--- src/rtl/wbx_arbiter2.sv ---
// wbx_arbiter2: round-robin arbiter that lets two Wishbone B4 pipelined masters
// share one master port. A grant lasts for a whole CYC frame. ACK, stall and read
// data are routed back to the current owner only. A watchdog releases an owner
// that has stopped making progress.
module wbx_arbiter2 #(
  parameter int unsigned ADR_W   = 16,
  parameter int unsigned DAT_W   = 32,
  parameter int unsigned TIMEOUT = 256,
  parameter int unsigned OUT_W   = 4
) (
  input  logic               wb_clk_i,
  input  logic               wb_rst_n_i,
  // master 0
  input  logic               m0_cyc_i,
  input  logic               m0_stb_i,
  input  logic               m0_we_i,
  input  logic [ADR_W-1:0]   m0_adr_i,
  input  logic [DAT_W/8-1:0] m0_sel_i,
  input  logic [DAT_W-1:0]   m0_dat_i,
  output logic [DAT_W-1:0]   m0_dat_o,
  output logic               m0_stall_o,
  output logic               m0_ack_o,
  // master 1
  input  logic               m1_cyc_i,
  input  logic               m1_stb_i,
  input  logic               m1_we_i,
  input  logic [ADR_W-1:0]   m1_adr_i,
  input  logic [DAT_W/8-1:0] m1_sel_i,
  input  logic [DAT_W-1:0]   m1_dat_i,
  output logic [DAT_W-1:0]   m1_dat_o,
  output logic               m1_stall_o,
  output logic               m1_ack_o,
  // shared port towards the interconnect
  output logic               wbm_cyc_o,
  output logic               wbm_stb_o,
  output logic               wbm_we_o,
  output logic [ADR_W-1:0]   wbm_adr_o,
  output logic [DAT_W/8-1:0] wbm_sel_o,
  output logic [DAT_W-1:0]   wbm_dat_o,
  input  logic [DAT_W-1:0]   wbm_dat_i,
  input  logic               wbm_stall_i,
  input  logic               wbm_ack_i,
  // forced-release indication
  output logic               timeout_o
);

  localparam int unsigned WD_W = (TIMEOUT > 1) ? $clog2(TIMEOUT) : 1;
  localparam logic [WD_W-1:0] WD_LAST = WD_W'(TIMEOUT - 1);

  typedef enum logic [1:0] {
    IDLE = 2'd0,
    GNT0 = 2'd1,
    GNT1 = 2'd2
  } state_e;

  state_e            state_q, state_d;
  logic              last_q, last_d;
  logic [OUT_W-1:0]  out_q, out_d;
  logic [WD_W-1:0]   wdog_q, wdog_d;
  logic              timeout_q, timeout_d;

  // owner-relative view of the bus
  logic own_cyc;
  logic own_stb;
  logic other_cyc;
  logic accept;
  logic ack;
  logic wd_active;
  logic wd_expire;

  // Reduce the two request sets to "owner" and "other" for the current grant.
  always_comb begin
    own_cyc   = 1'b0;
    own_stb   = 1'b0;
    other_cyc = 1'b0;
    case (state_q)
      GNT0: begin
        own_cyc   = m0_cyc_i;
        own_stb   = m0_stb_i;
        other_cyc = m1_cyc_i;
      end
      GNT1: begin
        own_cyc   = m1_cyc_i;
        own_stb   = m1_stb_i;
        other_cyc = m0_cyc_i;
      end
      default: begin
        own_cyc   = 1'b0;
        own_stb   = 1'b0;
        other_cyc = 1'b0;
      end
    endcase
    accept    = own_cyc & own_stb & ~wbm_stall_i;
    ack       = own_cyc & wbm_ack_i;
    // the watchdog runs only while something is pending and nothing moved this cycle
    wd_active = own_cyc & ((out_q != '0) | own_stb);
    wd_expire = wd_active & ~accept & ~ack & (wdog_q == WD_LAST);
  end

  // FSM state register.
  always_ff @(posedge wb_clk_i or negedge wb_rst_n_i) begin
    if (!wb_rst_n_i) begin
      state_q <= IDLE;
    end else begin
      state_q <= state_d;
    end
  end

  // Next-state: frame-level grant, direct handoff on release or watchdog expiry.
  always_comb begin
    state_d = state_q;
    case (state_q)
      IDLE: begin
        if (m0_cyc_i && m1_cyc_i) begin
          state_d = last_q ? GNT0 : GNT1;
        end else if (m0_cyc_i) begin
          state_d = GNT0;
        end else if (m1_cyc_i) begin
          state_d = GNT1;
        end
      end
      GNT0: begin
        if (!m0_cyc_i || wd_expire) begin
          state_d = m1_cyc_i ? GNT1 : IDLE;
        end
      end
      GNT1: begin
        if (!m1_cyc_i || wd_expire) begin
          state_d = m0_cyc_i ? GNT0 : IDLE;
        end
      end
      default: state_d = IDLE;
    endcase
  end

  // Next values of the round-robin pointer, outstanding counter and watchdog.
  always_comb begin
    last_d    = last_q;
    out_d     = out_q;
    wdog_d    = wdog_q;
    timeout_d = 1'b0;

    if (state_d == GNT0 && state_q != GNT0) begin
      last_d = 1'b0;
    end else if (state_d == GNT1 && state_q != GNT1) begin
      last_d = 1'b1;
    end

    if (!own_cyc) begin
      // idle or normal release: nothing can be pending for the next owner
      out_d  = '0;
      wdog_d = '0;
    end else if (wd_expire) begin
      timeout_d = 1'b1;
      out_d     = '0;
      wdog_d    = '0;
    end else begin
      if (accept && !ack && out_q != '1) begin
        out_d = out_q + OUT_W'(1);
      end else if (ack && !accept && out_q != '0) begin
        out_d = out_q - OUT_W'(1);
      end

      if (accept || ack) begin
        wdog_d = '0;
      end else if (wd_active) begin
        wdog_d = wdog_q + WD_W'(1);
      end else begin
        wdog_d = '0;
      end
    end
  end

  // Datapath registers.
  always_ff @(posedge wb_clk_i or negedge wb_rst_n_i) begin
    if (!wb_rst_n_i) begin
      last_q    <= 1'b1;
      out_q     <= '0;
      wdog_q    <= '0;
      timeout_q <= 1'b0;
    end else begin
      last_q    <= last_d;
      out_q     <= out_d;
      wdog_q    <= wdog_d;
      timeout_q <= timeout_d;
    end
  end

  // Output mux: the owner drives the shared port and sees the slave responses.
  always_comb begin
    wbm_cyc_o  = 1'b0;
    wbm_stb_o  = 1'b0;
    wbm_we_o   = 1'b0;
    wbm_adr_o  = '0;
    wbm_sel_o  = '0;
    wbm_dat_o  = '0;
    m0_dat_o   = '0;
    m0_stall_o = 1'b1;
    m0_ack_o   = 1'b0;
    m1_dat_o   = '0;
    m1_stall_o = 1'b1;
    m1_ack_o   = 1'b0;
    case (state_q)
      GNT0: begin
        wbm_cyc_o  = m0_cyc_i;
        wbm_stb_o  = m0_stb_i;
        wbm_we_o   = m0_we_i;
        wbm_adr_o  = m0_adr_i;
        wbm_sel_o  = m0_sel_i;
        wbm_dat_o  = m0_dat_i;
        m0_dat_o   = wbm_dat_i;
        m0_stall_o = wbm_stall_i;
        m0_ack_o   = wbm_ack_i;
      end
      GNT1: begin
        wbm_cyc_o  = m1_cyc_i;
        wbm_stb_o  = m1_stb_i;
        wbm_we_o   = m1_we_i;
        wbm_adr_o  = m1_adr_i;
        wbm_sel_o  = m1_sel_i;
        wbm_dat_o  = m1_dat_i;
        m1_dat_o   = wbm_dat_i;
        m1_stall_o = wbm_stall_i;
        m1_ack_o   = wbm_ack_i;
      end
      default: begin
        wbm_cyc_o = 1'b0;
      end
    endcase
    timeout_o = timeout_q;
  end

endmodule

--- config.mk ---
export PLATFORM = asap7
export DESIGN_NAME = wbx_arbiter2
export DESIGN_NICKNAME = d
export VERILOG_FILES = /design/src/rtl/wbx_arbiter2.sv
export SDC_FILE = /design/constraint.sdc
export NUM_CORES = 1
export LEC_CHECK = 0
export BUFFER_PORTS_ARGS = -buffer_cell BUFx2_ASAP7_75t_R
export CORE_MARGIN = 1.5
export CORE_UTILIZATION = 37
export CORNER = BC
export CTS_BUF_LIST = BUFx8_ASAP7_75t_R BUFx16f_ASAP7_75t_R
export DETAILED_ROUTE_END_ITERATION = 8
export GPL_TIMING_DRIVEN = 0
export HOLD_SLACK_MARGIN = 5.0
export PLACE_DENSITY = 0.84
export SLEW_MARGIN = 30
export SYNTH_ARGS = -nofsm -noshare
export SYNTH_HDL_FRONTEND = slang
export SYNTH_SLANG_ARGS = --single-unit
--- constraint.sdc ---
# times in ps, capacitances in fF
create_clock -name wb_clk_i -period 350 [get_ports wb_clk_i]
set_input_delay 52.5 -clock wb_clk_i [delete_from_list [all_inputs] [get_ports wb_clk_i]]
set_output_delay 52.5 -clock wb_clk_i [all_outputs]
set_load 2 [all_outputs]
## Yosys cells after proc, flatten, opt, wreduce, memory -nomap -nowiden

Cells that the tools add are included.

- Flip-flop bits (word level): 16
- Input bits: 146
- Output and inout port bits: 124
- Word-level logic and storage cells: 78

- Add/sub/neg operators: 3
- Equality and inequality tests: 9
- Multiplexer cells: 33
- Bitwise operators: 11
- Reduce and logical (&&, ||, !) cells: 17

Operators by type and width:

| kind | count |
|---|---|
| $mux 32 | 2 |
| $pmux 32 s2 | 1 |
| $mux 8 | 4 |
| $pmux 16 s2 | 1 |
| $mux 4 | 4 |
| $mux 2 | 7 |
| $mux 1 | 9 |
| $add 8x1->8 const B | 1 |
| $eq 8x8->1 const B | 1 |
| $pmux 4 s2 | 1 |
| $and 1x1->1 | 7 |
| $logic_and 1x1->1 | 7 |
| $pmux 1 s2 | 3 |
| $pmux 2 s3 | 1 |
| $add 4x1->4 const B | 1 |
| $eq 2x1->1 const B | 2 |
| $eq 2x2->1 const B | 2 |
| $logic_not 1->1 | 4 |
| $ne 4x1->1 const B | 1 |
| $ne 4x4->1 const B | 1 |
| $reduce_bool 4->1 | 1 |
| $sub 4x1->4 const B | 1 |
| $logic_or 1x1->1 | 3 |
| $not 1->1 | 3 |
| 5 further kinds | 5 |

## Logic depth before layout (Yosys ltp)

Gate-level depths: netlist of run 1.

- Depth in word-level cells: 15
- Mapped depth: 10
- Depth with buffers taken out: 9

## Least setup slack after synthesis of run 1

No wires, ideal clock.

- Path kind: reg2reg
- Start point: reg state_q[0]
- End point: reg out_q[2]
- Setup time: 15.6 ps
- Arrival time: 245.7 ps
- Required time: 334.4 ps
- Slack: 88.7 ps
- Cell stages (with the launch flop): 10
- Path buffers: 1
- Period minus slack after synthesis: 261.3 ps
- Cells stage by stage: DFFASRHQNx1 > INVx1 > BUFx2 > OR4x1 > AOI22x1 > AND2x2 > FAx1 > XNOR2x2 > AOI221x1 > OAI22x1

- Word-level cells in the longest chain between the ends: 10
- Elaborated cells between the ends (all ways): 24
- Classes of those cells: 3 x eq/ne; 5 x mux; 10 x bitwise; 6 x reduce/logical

Ends and longest elaborated chain:

| element | line | source |
|---|---|---|
| start: declaration | 56 | `state_e state_q, state_d;` |
| start signal: assignment | 105 | `state_q <= state_d;` |
| $eq 2x2->1 or $eq 2x1->1 (tied branches) | 76 | `case (state_q)` |
| $pmux 1 s2 | 76 |  |
| $and 1x1->1 (2 in a row) | 93 | `accept = own_cyc & own_stb & ~wbm_stall_i;` |
| $not 1->1 | 97 | `wd_expire = wd_active & ~accept & ~ack & (wdog_q == WD_LAST);` |
| $and 1x1->1 (3 in a row) | 97 |  |
| $mux 4 | 153 | `end else if (wd_expire) begin` |
| $mux 4 | 149 | `if (!own_cyc) begin` |
| end signal: assignment | 183 | `out_q <= out_d;` |
| end: declaration | 58 | `logic [OUT_W-1:0] out_q, out_d;` |

Several ways; a longest one is shown, not always the timed one.
A chain may end at the register's enable or synchronous reset.

## Worst setup path in the final report of run 1

- Start point: reg state_q[1]
- End point: out wbm_sel_o[1]

- Word-level cells in the longest chain between the ends: 2
- Elaborated cells between the ends (all ways): 3
- Classes of those cells: 2 x eq/ne; 1 x mux

Ends and longest elaborated chain:

| element | line | source |
|---|---|---|
| $eq 2x2->1 or $eq 2x1->1 (tied branches) | 203 | `case (state_q)` |
| $pmux 4 s2 * | 203 |  |
| end: declaration | 38 | `output logic [DAT_W/8-1:0] wbm_sel_o,` |

Mark *: on every way between the ends. The rest lies on a longest branch, timed or not.

==> reports/metrics.cfg, run 1 <==
[global_routing]
grt_max_degree = 17
grt_usage_pct = 12.0
grt-ovfl-total = 0
vias_in_the_first_global_route = 3814
grt_pass1_wl_um = 2240

[critical_path]
timing.critical_path.cells = INVx1 > BUFx2 > AND2x2 > BUFx2 > BUFx2 > AO22x1 > BUFx2
start_kind = flip-flop
timing_worst_setup_path_type = flip-flop to output port
critical_path.top_delay_family = buffers and inverters
sort_of_element_at_the_end_of_the_critical_path = output port
worstPathBufferInverterCount = 5
cpMaxStageDelayCell = DFFASRHQNx1
critPathMaxFanout = 10
critical_path_arrival_ps = 239
timing.critical_path.slowest_cell_delay_ps = 53
worst_path_most_repeated_cell = BUFx2
cp.required_ps = 298

[clocking]
ctsResizeCount = 0
h_tree_depth_reported_by_cts = 1
tritoncts.num_buffers = 3
post-cts-setup-buffer-count = 0
cts_root_buf = BUFx8
clkLatencyLatePin_ps = 33
cts_tree = done
clkTransAtPathRegs_ps = 10
clock_sinks = 16
cts.hold.buffers_added = 0
cts_max_path_buffers = 2

[logic_synthesis]
synth.cell_area_um2 = 29.8
yosysWarnings = 1
synth.top_cell.area_share_pct = 23.3
synth_area_leaders = AO22x1 (23%), AND3x1 (22%), DFFASRHQNx1 (20%)
synthArstFlopShare_pct = 100
synth-main-ff-cell = DFFASRHQNx1
synth_cells = 258
synth.avg_cell_area_um2 = 0.115
ys_ff_latch = 16
synth_seq_area_share_pct = 20.4
ys_types = 30
synth_top_cell_by_area = AO22x1

[routing]
wl_per_cell_um = 2.47
m2_wl_um = 415
drt_drc_violations_left = 0
drt_first_iter_violations = 82
drt-total-wl_um = 1500
m3RoutedLength_um = 610
dr_wl_m4_um = 310
post_drt_antenna_nets = 0
vias = 4081
detailedRoute.firstPassIterationCount = 3
vias_per_cell = 6.70

[finish]
finalInstanceArea_um2 = 52.4
final_core_util_pct = 68.1
final_layout_size_suffix_gt1_share_pct = 59.3
insertedDiodeCount = 0
syn2layout_area_growth_pct = 76.1
layout.cells.most_common_list = BUFx2 (298), AND3x1 (76), AO22x1 (53), DFFASRHQNx1 (16), TIEHIx1 (16)
commonest_non_fill_non_tap_cell_in_the_layout = BUFx2
num-nets-final = 694

[floorplan]
dieArea_um2 = 143
floorplan.io_pins = 270
die_y_um = 12.0
floorplan.initialDensity_pct = 38.7
core_area_um2 = 77.0
rows = 32
floorplan.die.width_um = 12.0

[timing]
final_layout_setup_total_negative_slack_ps = 0
final.setup.worst_slack_ps = 58.4
maxSlewViolCount = 0
min_period_over_period_pct = 83.3
max_slew_margin_pct = 83.4
setup-violations-final = 0
post-route-min-period_ps = 292
maxClockFrequency_mhz = 3430
worst_clock_skew_ps = 0.968
grt_setup_unrepaired = false
timing_hold_violations_final = 0
tightestPinTransition_ps = 53.3

[power]
cellPowerDensity_nw_per_um2 = 9780
max-vdd-ir-drop_mv = 2.96
p_leak_nw = 29.3
finalPower_mw = 0.513

[placement]
placement.io_buffers = 269
gp_congestion = 0.574
hpwl_um = 1350
placement.setup.worst_slack_ps = 72.7
dpl_cell_area_um2 = 51.9

[run]
max-cap-violations = 0

[run_status]
status = finished, final reports clean

[min_path]
hold_path_class = primary input to async pin

==> cell families (layout without fill, tap and decap cells) <==
family | after synthesis | in the layout | synth area share [%]
fa+ha+maj | 1 | 1 | 0.685
other cells | 1 | 16 | 0.147
simple gates | 119 | 119 | 35.6
compound gates | 75 | 75 | 32.4
flops | 16 | 16 | 20.4
buf+inv | 43 | 315 | 9.20
xor+xnor | 3 | 3 | 1.62
==> final cells by class <==
class                           count  area (um2)
Buffer                             29        2.11
Clock buffer                        3       0.525
Fill cell                         439        24.5
Inverter                           14       0.627
Multi-Input combinational cell    198        20.9
Sequential cell                    16        6.07
Tap cell                           64        1.87
Tie cell                           16       0.700
Timing Repair Buffer              269        19.6
==> final timing paths <==
path	startpoint	endpoint	slack (ps)	cells past startpoint
setup / recovery	state_q[1]$_DFF_PN0_	wbm_sel_o[1]	58	7
hold / removal	wb_rst_n_i	wdog_q[4]$_DFF_PN0_	26	1
setup reg to reg	state_q[0]$_DFF_PN0_	out_q[2]$_DFFE_PN0P_	70	9
hold reg to reg	wdog_q[4]$_DFF_PN0_	wdog_q[4]$_DFF_PN0_	48	2
max in group asynchronous	wb_rst_n_i	last_q$_DFFE_PN1P_	298	1
min in group wb_clk_i	m0_cyc_i	state_q[0]$_DFF_PN0_	37	2
==> report_power, final <==
group          switching, mW  internal (mW)  total [mW]  leakage (nW)
logic                  0.202          0.196       0.398          27.2
clock network         0.0206         0.0388      0.0594         0.457
registers            0.00659         0.0485      0.0551          1.63
total                  0.229          0.284       0.513          29.3
==> metal layers <==
| metal | vias to the layer above | track usage [%] | part of all wire, % |
|---|---|---|---|
| M1 | 1533 | - | - |
| M2 | 1940 | 21.7 | 28 |
| M3 | 456 | 21.6 | 41 |
| M4 | 152 | 9.84 | 21 |
| M5 | 0 | 6.71 | 11 |
| M6 | 0 | 0 | 0 |
| M7 | - | 0 | 0 |
==> synthesized netlist by cell type, drive strengths merged, types with 2 or more instances <==
cell type  count
AO21           6
NAND2          9
AO22          53
NOR2           4
OR2            4
AND2           8
AND3          76
DFFASRHQN     16
BUF           29
OA21           2
OR4            4
AOI22          2
INV           14
OAI22          3
AO32           3
OR3           11
XNOR2          2
OA211          2
==> through the flow <==
stage          hold slack [ps]  std cells
6_report                  25.5        609
5_1_grt                   26.4        609
4_1_cts                   25.8        609
3_5_place_dp              48.2        606
3_3_place_gp              47.3        606
2_1_floorplan             26.7        273
==> sequential cells by signal, indices dropped and copies added (netlist names) <==
signal,cells
wdog_q,8
out_q,4
state_q,2
last_q,1
timeout_o,1
Power figures use the tool's default switching activity.
==> run 2: changes to the inputs <==
--- a/config.mk
+++ b/config.mk
@@ -7,13 +7,13 @@
 export LEC_CHECK = 0
 export BUFFER_PORTS_ARGS = -buffer_cell BUFx2_ASAP7_75t_R
 export CORE_MARGIN = 1.5
-export CORE_UTILIZATION = 37
+export CORE_UTILIZATION = 33
 export CORNER = BC
 export CTS_BUF_LIST = BUFx8_ASAP7_75t_R BUFx16f_ASAP7_75t_R
 export DETAILED_ROUTE_END_ITERATION = 8
 export GPL_TIMING_DRIVEN = 0
 export HOLD_SLACK_MARGIN = 5.0
-export PLACE_DENSITY = 0.84
+export PLACE_DENSITY = 0.79
 export SLEW_MARGIN = 30
 export SYNTH_ARGS = -nofsm -noshare
 export SYNTH_HDL_FRONTEND = slang
==> constraint.sdc (replaced) <==
# times in ps, capacitances in fF
create_clock -name wb_clk_i -period 240 [get_ports wb_clk_i]
set_input_delay 36 -clock wb_clk_i [delete_from_list [all_inputs] [get_ports wb_clk_i]]
set_output_delay 36 -clock wb_clk_i [all_outputs]
set_load 2 [all_outputs]
==> run 2 against run 1 <==
Net effect: register-to-register slack worse by 67 ps; routed wire length fell by 3.5%; cell count up 2.1%; clock skew grew 0.094 ps; critical path depth fell by 1; critical endpoint is now last_q$_DFFE_PN1P_; largest power group unchanged.
==> reports/metrics.cfg, run 2 (same netlist as run 1, synthesis figures left out) <==
[routing]
wl_per_cell_um = 2.33  ; -5.5%
drt_first_iter_violations = 69  ; -16%
m3RoutedLength_um = 562  ; -7.9%
detailedRoute.firstPassIterationCount = 4  ; +1
m2_wl_um = 405  ; -2.4%
drt-total-wl_um = 1450  ; -3.5%
drt_drc_violations_left = 0  ; unchanged
post_drt_antenna_nets = 0  ; unchanged
dr_wl_m4_um = 280  ; -9.7%
vias = 4020  ; -1.5%
vias_per_cell = 6.46  ; -3.6%

[placement]
hpwl_um = 1290  ; -4.1%
gp_congestion = 0.587  ; +2.2%
placement.setup.worst_slack_ps = -29.5  ; -102 ps
placement.io_buffers = 269  ; unchanged

[run]
max-cap-violations = 0  ; unchanged

[clocking]
h_tree_depth_reported_by_cts = 1  ; unchanged
clkLatencyLatePin_ps = 33  ; about the same
cts_tree = done
clock_sinks = 16  ; unchanged
clkTransAtPathRegs_ps = 10  ; about the same
cts_root_buf = BUFx8
tritoncts.num_buffers = 3  ; unchanged
cts.hold.buffers_added = 0  ; unchanged
cts_max_path_buffers = 2  ; unchanged

[timing]
setup-violations-final = 0  ; unchanged
post-route-min-period_ps = 237
min_period_over_period_pct = 98.6
tightestPinTransition_ps = 54.0  ; +0.715 ps
timing_hold_violations_final = 0  ; unchanged
maxSlewViolCount = 0  ; unchanged
maxClockFrequency_mhz = 4220
final.setup.worst_slack_ps = 3.25  ; -55.2 ps
grt_setup_unrepaired = false
final.hold.worst_slack_ps = 7.08  ; -18.5 ps
worst_clock_skew_ps = 1.06  ; +0.0939 ps
max_slew_margin_pct = 83.1  ; -0.22 points

[global_routing]
grt_usage_pct = 10.3  ; -1.8 points
grt_pass1_wl_um = 2030  ; -9.4%
grt-ovfl-total = 0  ; unchanged
grt_max_degree = 17  ; unchanged
vias_in_the_first_global_route = 3804  ; -0.26%

[critical_path]
timing.critical_path.cells = OR5x1 > OR3x1 > OR2x2 > OR3x2 > OR3x1 > OA211x2
critical_path_arrival_ps = 266  ; +27 ps
worst_path_most_repeated_cell = OR3x1
critical_path.top_delay_family = simple AND/OR/NAND/NOR gates
sort_of_element_at_the_end_of_the_critical_path = flip-flop
timing.critical_path.slowest_cell_delay_ps = 49  ; -4 ps
cpMaxStageDelayCell = DFFASRHQNx1
timing_worst_setup_path_type = flip-flop to flip-flop
start_kind = flip-flop
critPathMaxFanout = 6  ; -4
cp.required_ps = 269  ; -29 ps
worstPathBufferInverterCount = 0  ; -5

[power]
p_leak_nw = 31.0  ; +5.8%
max-vdd-ir-drop_mv = 3.93  ; +33%
cellPowerDensity_nw_per_um2 = 14700  ; +50%
finalPower_mw = 0.791  ; +54%

[floorplan]
die_y_um = 12.5  ; +4.4%
dieArea_um2 = 156  ; +9.0%
floorplan.die.width_um = 12.5  ; +4.4%
floorplan.io_pins = 270  ; unchanged
core_area_um2 = 86.8  ; +13%
rows = 34  ; +6.3%
floorplan.initialDensity_pct = 34.3  ; -4.4 points

[run_status]
status = finished, final reports clean

[finish]
largestRegisters = wdog_q (8), out_q (4), state_q (2)
largest_register = wdog_q
insertedDiodeCount = 0  ; unchanged
final_layout_size_suffix_gt1_share_pct = 60.1  ; +0.84 points
fill_cell_count = 491  ; +12%
layout.cells.most_common_list = BUFx2 (284), AND3x1 (76), AO22x1 (53)
commonest_non_fill_non_tap_cell_in_the_layout = BUFx2
num-nets-final = 702  ; +1.2%
syn2layout_area_growth_pct = 81.0
largest_reg_flops = 8  ; unchanged

[min_path]
hold_path_class = primary input to async pin

[run 2: cell types whose count changed in the layout (fill, tap and decap cells not counted)]
| cell | previous run | this run |
|---|---|---|
| INVx2 | 1 | 2 |
| BUFx6f | 0 | 1 |
| AND2x2 | 8 | 7 |
| INVx1 | 13 | 12 |
| BUFx4f | 0 | 5 |
| BUFx2 | 298 | 284 |
| BUFx3 | 0 | 16 |
| BUFx8 | 3 | 4 |
| AND2x4 | 0 | 1 |
[run 2: per-stage QoR]
step           cell area [um2]  setup TNS [ps]  util, %  cells
6_report                  53.9               0     62.2    622
5_1_grt                   53.9               0     62.2    622
4_1_cts                   53.5               0     61.6    620
3_5_place_dp              52.1           -45.4     60.0    610
3_3_place_gp              52.1           -36.1     60.0    610
2_1_floorplan             30.5           -13.9        -    273
[run 2: worst paths after layout]
path / startpoint / end / slack [ps] / depth (start not counted)
min in group wb_clk_i: m0_cyc_i / state_q[0]$_DFF_PN0_ / 20 / 2
min: wb_rst_n_i / wdog_q[1]$_DFF_PN0_ / 7 / 1
max in group asynchronous: wb_rst_n_i / last_q$_DFFE_PN1P_ / 204 / 1
max reg2reg: wdog_q[2]$_DFF_PN0_ / last_q$_DFFE_PN1P_ / 3 / 6
max: wdog_q[2]$_DFF_PN0_ / last_q$_DFFE_PN1P_ / 3 / 6
min reg2reg: wdog_q[6]$_DFF_PN0_ / wdog_q[6]$_DFF_PN0_ / 49 / 2
[run 2: repair_timing]
action                                  in CTS  in global routing
setup buffers                                7                  2
cloned                                       0                  0
pin swaps                                    2                  1
resized for setup                           11                  8
endpoints found under the setup margin      56                 52
[run 2: routing by layer]
| metal | share of wire (%) | track usage (%) |
|---|---|---|
| M7 | 0 | 0 |
| M4 | 19 | 6.12 |
| M3 | 39 | 18.7 |
| M2 | 28 | 19.7 |
| M6 | 0 | 0 |
| M5 | 14 | 6.25 |
[run 2: layout make-up]
class | instances | area, um2 | share of cell area, %
multi-input combinational | 198 | 21.0 | 38.9
timing repair buffer | 278 | 20.4 | 37.8
sequential | 16 | 6.07 | 11.2
buffer | 28 | 2.43 | 4.52
tap | 68 | 1.98 | 3.68
clock buffer | 4 | 0.700 | 1.30
tie | 16 | 0.700 | 1.30
inverter | 14 | 0.642 | 1.19
[run 2: power breakdown]
| group | internal, mW | switching [mW] |
|---|---|---|
| Combinational | 0.306 | 0.298 |
| Clock | 0.0751 | 0.0349 |
| Sequential | 0.0706 | 0.00646 |
==> run 3: changes to the inputs <==
--- a/config.mk
+++ b/config.mk
@@ -5,15 +5,16 @@
 export SDC_FILE = /design/constraint.sdc
 export NUM_CORES = 1
 export LEC_CHECK = 0
+export ABC_AREA = 1
 export BUFFER_PORTS_ARGS = -buffer_cell BUFx2_ASAP7_75t_R
 export CORE_MARGIN = 1.5
-export CORE_UTILIZATION = 33
+export CORE_UTILIZATION = 35
 export CORNER = BC
 export CTS_BUF_LIST = BUFx8_ASAP7_75t_R BUFx16f_ASAP7_75t_R
 export DETAILED_ROUTE_END_ITERATION = 8
 export GPL_TIMING_DRIVEN = 0
 export HOLD_SLACK_MARGIN = 5.0
-export PLACE_DENSITY = 0.79
+export PLACE_DENSITY = 0.8
 export SLEW_MARGIN = 30
 export SYNTH_ARGS = -nofsm -noshare
 export SYNTH_HDL_FRONTEND = slang
==> run 3 against run 2 <==
Net effect: critical path depth increased by 1; clock power about the same; flip-flop and latch count unchanged; critical path type is now flip-flop to output port; largest cell class is now multi-input combinational cells; hold slack got worse by 0.066 ps.
==> reports/metrics.cfg, run 3 <==
[finish]
layout.cells.most_common_list = BUFx2 (278), NOR2x1 (74), INVx1 (53), AO22x1 (53)
num-nets-final = 735  ; +4.7%
syn2layout_area_growth_pct = 71.2
fill_cell_count = 504  ; +2.6%
finalNonFillerCells = 657  ; +5.6%
final_core_util_pct = 61.9  ; -0.30 points
final_layout_size_suffix_gt1_share_pct = 54.2  ; -5.9 points
multiInputGateArea_um2 = 22.8  ; +8.4%
insertedDiodeCount = 0  ; unchanged
largestRegisters = wdog_q (8), out_q (4), state_q (2)
largest_reg_flops = 8  ; unchanged
largest_register = wdog_q
seq_area_um2 = 6.07  ; unchanged
commonest_non_fill_non_tap_cell_in_the_layout = BUFx2

[logic_synthesis]
synth_commonest_cells = NOR2x1 (74), INVx1 (54), AO22x1 (53)
synth_top_cell_by_area = AO22x1
yosys.area_share.adder_pct = 0.619  ; -0.067 points
synth_seq_area_share_pct = 18.4  ; -2.0 points
synth.avg_cell_area_um2 = 0.111  ; -3.8%
basic_gate_share_of_the_synthesized_area_counting_and_or_nand_and_nor_cells_pct = 36.4  ; +0.78 points
synth.top_cell.area_share_pct = 21.1  ; -2.3 points
yosysWarnings = 1  ; unchanged
synth_compound_gate_area_share_pct = 30.3  ; -2.0 points
ys_ff_latch = 16  ; unchanged
synthArstFlopShare_pct = 100  ; unchanged
synth.cell_area_um2 = 33.0  ; +11%
synth-main-ff-cell = DFFASRHQNx1
synth_cells = 297  ; +15%
most_used_standard_cell_by_instance_count_after_synthesis = NOR2x1
synth_area_leaders = AO22x1 (21%), NOR2x1 (20%), DFFASRHQNx1 (18%)
ys_types = 29  ; -3.3%
largest_family_of_logic_cells_by_synthesized_area = simple AND/OR/NAND/NOR gates
synth_xor_xnor_area_share_pct = 1.46  ; -0.16 points

[timing]
post-route-min-period_ps = 235  ; -2.00 ps
setup-violations-final = 0  ; unchanged
min_period_over_period_pct = 97.8  ; -0.83 points
tightestPinTransition_ps = 55.9  ; +1.96 ps
worst_clock_skew_ps = 1.40  ; +0.338 ps
timing_hold_violations_final = 0  ; unchanged
max_slew_margin_pct = 82.5  ; -0.61 points
maxClockFrequency_mhz = 4260  ; +0.85%
maxSlewViolCount = 0  ; unchanged
grt_setup_unrepaired = true

[routing]
vias = 3884  ; -3.4%
drt_drc_violations_left = 0  ; unchanged
m3RoutedLength_um = 625  ; +11%
drt_first_iter_violations = 49  ; -29%
detailedRoute.firstPassIterationCount = 2  ; -2
drt-total-wl_um = 1410  ; -2.8%
wl_per_cell_um = 2.15  ; -7.9%
vias_per_cell = 5.91  ; -8.5%
post_drt_antenna_nets = 0  ; unchanged
dr_wl_m4_um = 205  ; -27%
m2_wl_um = 430  ; +6.2%

[critical_path]
critPathMaxFanout = 10  ; +4
cpMaxStageDelayCell = DFFASRHQNx1
timing.critical_path.slowest_cell_delay_ps = 42  ; -7 ps
timing.critical_path.cells = BUFx6f > INVx3 > NAND2x2 > INVx3 > BUFx2 > AO22x1 > BUFx2
cp.required_ps = 204  ; -65 ps
critical_path_arrival_ps = 199  ; -67 ps
critical_path.top_delay_family = buffers and inverters
start_kind = flip-flop
sort_of_element_at_the_end_of_the_critical_path = output port
timing_worst_setup_path_type = flip-flop to output port
worstPathBufferInverterCount = 5  ; +5

[min_path]
hold_path_class = primary input to async pin

[floorplan]
floorplan.die.width_um = 12.7  ; +1.7%
die_y_um = 12.7  ; +1.7%
dieArea_um2 = 162  ; +3.4%
floorplan.io_pins = 270  ; unchanged
floorplan.initialDensity_pct = 36.1  ; +1.8 points
core_area_um2 = 91.3  ; +5.3%
rows = 35  ; +2.9%

[placement]
place_inst = 651  ; +6.7%
gp_congestion = 0.538  ; -8.3%
placement.io_buffers = 269  ; unchanged
hpwl_um = 1290  ; about the same

[clocking]
h_tree_depth_reported_by_cts = 1  ; unchanged
clock_sinks = 16  ; unchanged
cts_tree = done
clkTransAtPathRegs_ps = 10  ; about the same
clkLatencyLatePin_ps = 34  ; about the same
cts_root_buf = BUFx8
tritoncts.num_buffers = 3  ; unchanged
cts_max_path_buffers = 2  ; unchanged
cts.hold.buffers_added = 0  ; unchanged

[global_routing]
grt-ovfl-total = 0  ; unchanged
grt_pass1_wl_um = 2060  ; +1.6%
grt_usage_pct = 9.93  ; -0.34 points
vias_in_the_first_global_route = 3742  ; -1.6%
grt_max_degree = 17  ; unchanged

[power]
cellPowerDensity_nw_per_um2 = 22200  ; +51%
max-vdd-ir-drop_mv = 6.83  ; +74%
p_leak_nw = 29.8  ; -3.9%

[run_status]
status = finished, final reports clean

[run]
max-cap-violations = 0  ; unchanged

run 3: cell types whose count changed in the layout (fill, tap and decap cells not counted), moves of 5 or more:
cell	before	now
AND3x1	76	6
NOR2x1	4	74
OR3x1	9	0
NAND3x1	1	8
OAI21x1	1	11
INVx1	12	53
BUFx3	16	8
AOI21x1	0	8
BUFx2	284	278
BUFx4f	5	0
run 3: report_power, final:
part | total, mW | internal [mW] | switching (mW)
logic | 1.06 | 0.477 | 0.578
clock network | 0.109 | 0.0751 | 0.0337
registers | 0.0874 | 0.0780 | 0.00937
total | 1.25 | 0.630 | 0.622
run 3: path summary, 6_finish.rpt:
| path | from | endpoint | slack, ps | cells after the start |
|---|---|---|---|---|
| max in group asynchronous | wb_rst_n_i | last_q$_DFFE_PN1P_ | 203 | 1 |
| worst max register to register | state_q[0]$_DFF_PN0_ | out_q[2]$_DFFE_PN0P_ | 19 | 10 |
| worst min-delay path | wb_rst_n_i | out_q[2]$_DFFE_PN0P_ | 7 | 1 |
| worst max-delay path | state_q[0]$_DFF_PN0_ | wbm_adr_o[14] | 5 | 7 |
| min in group wb_clk_i | m0_cyc_i | last_q$_DFFE_PN1P_ | 29 | 4 |
| worst min register to register | last_q$_DFFE_PN1P_ | last_q$_DFFE_PN1P_ | 45 | 1 |
run 3: kinds of logic (layout without fill, tap and decap cells):
family,count (synthesis),after routing
and+or+nand+nor,120,120
adders and majority gates,1,1
xor gates and xnor gates,3,3
DFF,16,16
buffers and inverters,77,352
AOI/OAI and AO/OA,79,79
other,1,16
run 3: metrics by stage:
stage / cell area [um2] / TNS [ps] / hold slack (ps) / total power [mW] / setup WS, ps
floorplan: 33.7 / 0 / 10.2 / 0.728 / 33.5
finish: 56.5 / 0 / 7.01 / 1.25 / 5.25
CTS: 56.1 / 0 / 8.49 / 1.24 / 0.652
global placement: 55.3 / 0 / 41.8 / 1.12 / 9.10
global route: 56.5 / -18.8 / 8.70 / 1.31 / -1.75
detailed placement: 55.3 / 0 / 42.1 / 1.12 / 6.70
run 3: cell type report:
class | instances | area share [%]
repair buffers | 271 | 35.1
flip-flops and latches | 16 | 10.7
well taps | 70 | 3.61
plain buffers | 19 | 3.02
inverters | 58 | 4.75
clock buffers | 4 | 1.24
multi-input cells | 203 | 40.3
tie cells | 16 | 1.24
run 3: what timing repair did:
action / CTS / global route
pin swaps: 0 / 1
setup buffers: 0 / 2
gates resized for setup: 4 / 8
setup endpoints to repair: 54 / 49
run 3: per-layer routing:
| layer | GRT usage [%] | up-vias | part of all wire, % |
|---|---|---|---|
| M7 | 0 | - | 0 |
| M6 | 0 | 0 | 0 |
| M5 | 5.15 | 2 | 11 |
| M4 | 4.84 | 157 | 15 |
| M3 | 20.2 | 368 | 44 |
| M2 | 18.4 | 1829 | 30 |
| M1 | - | 1528 | - |
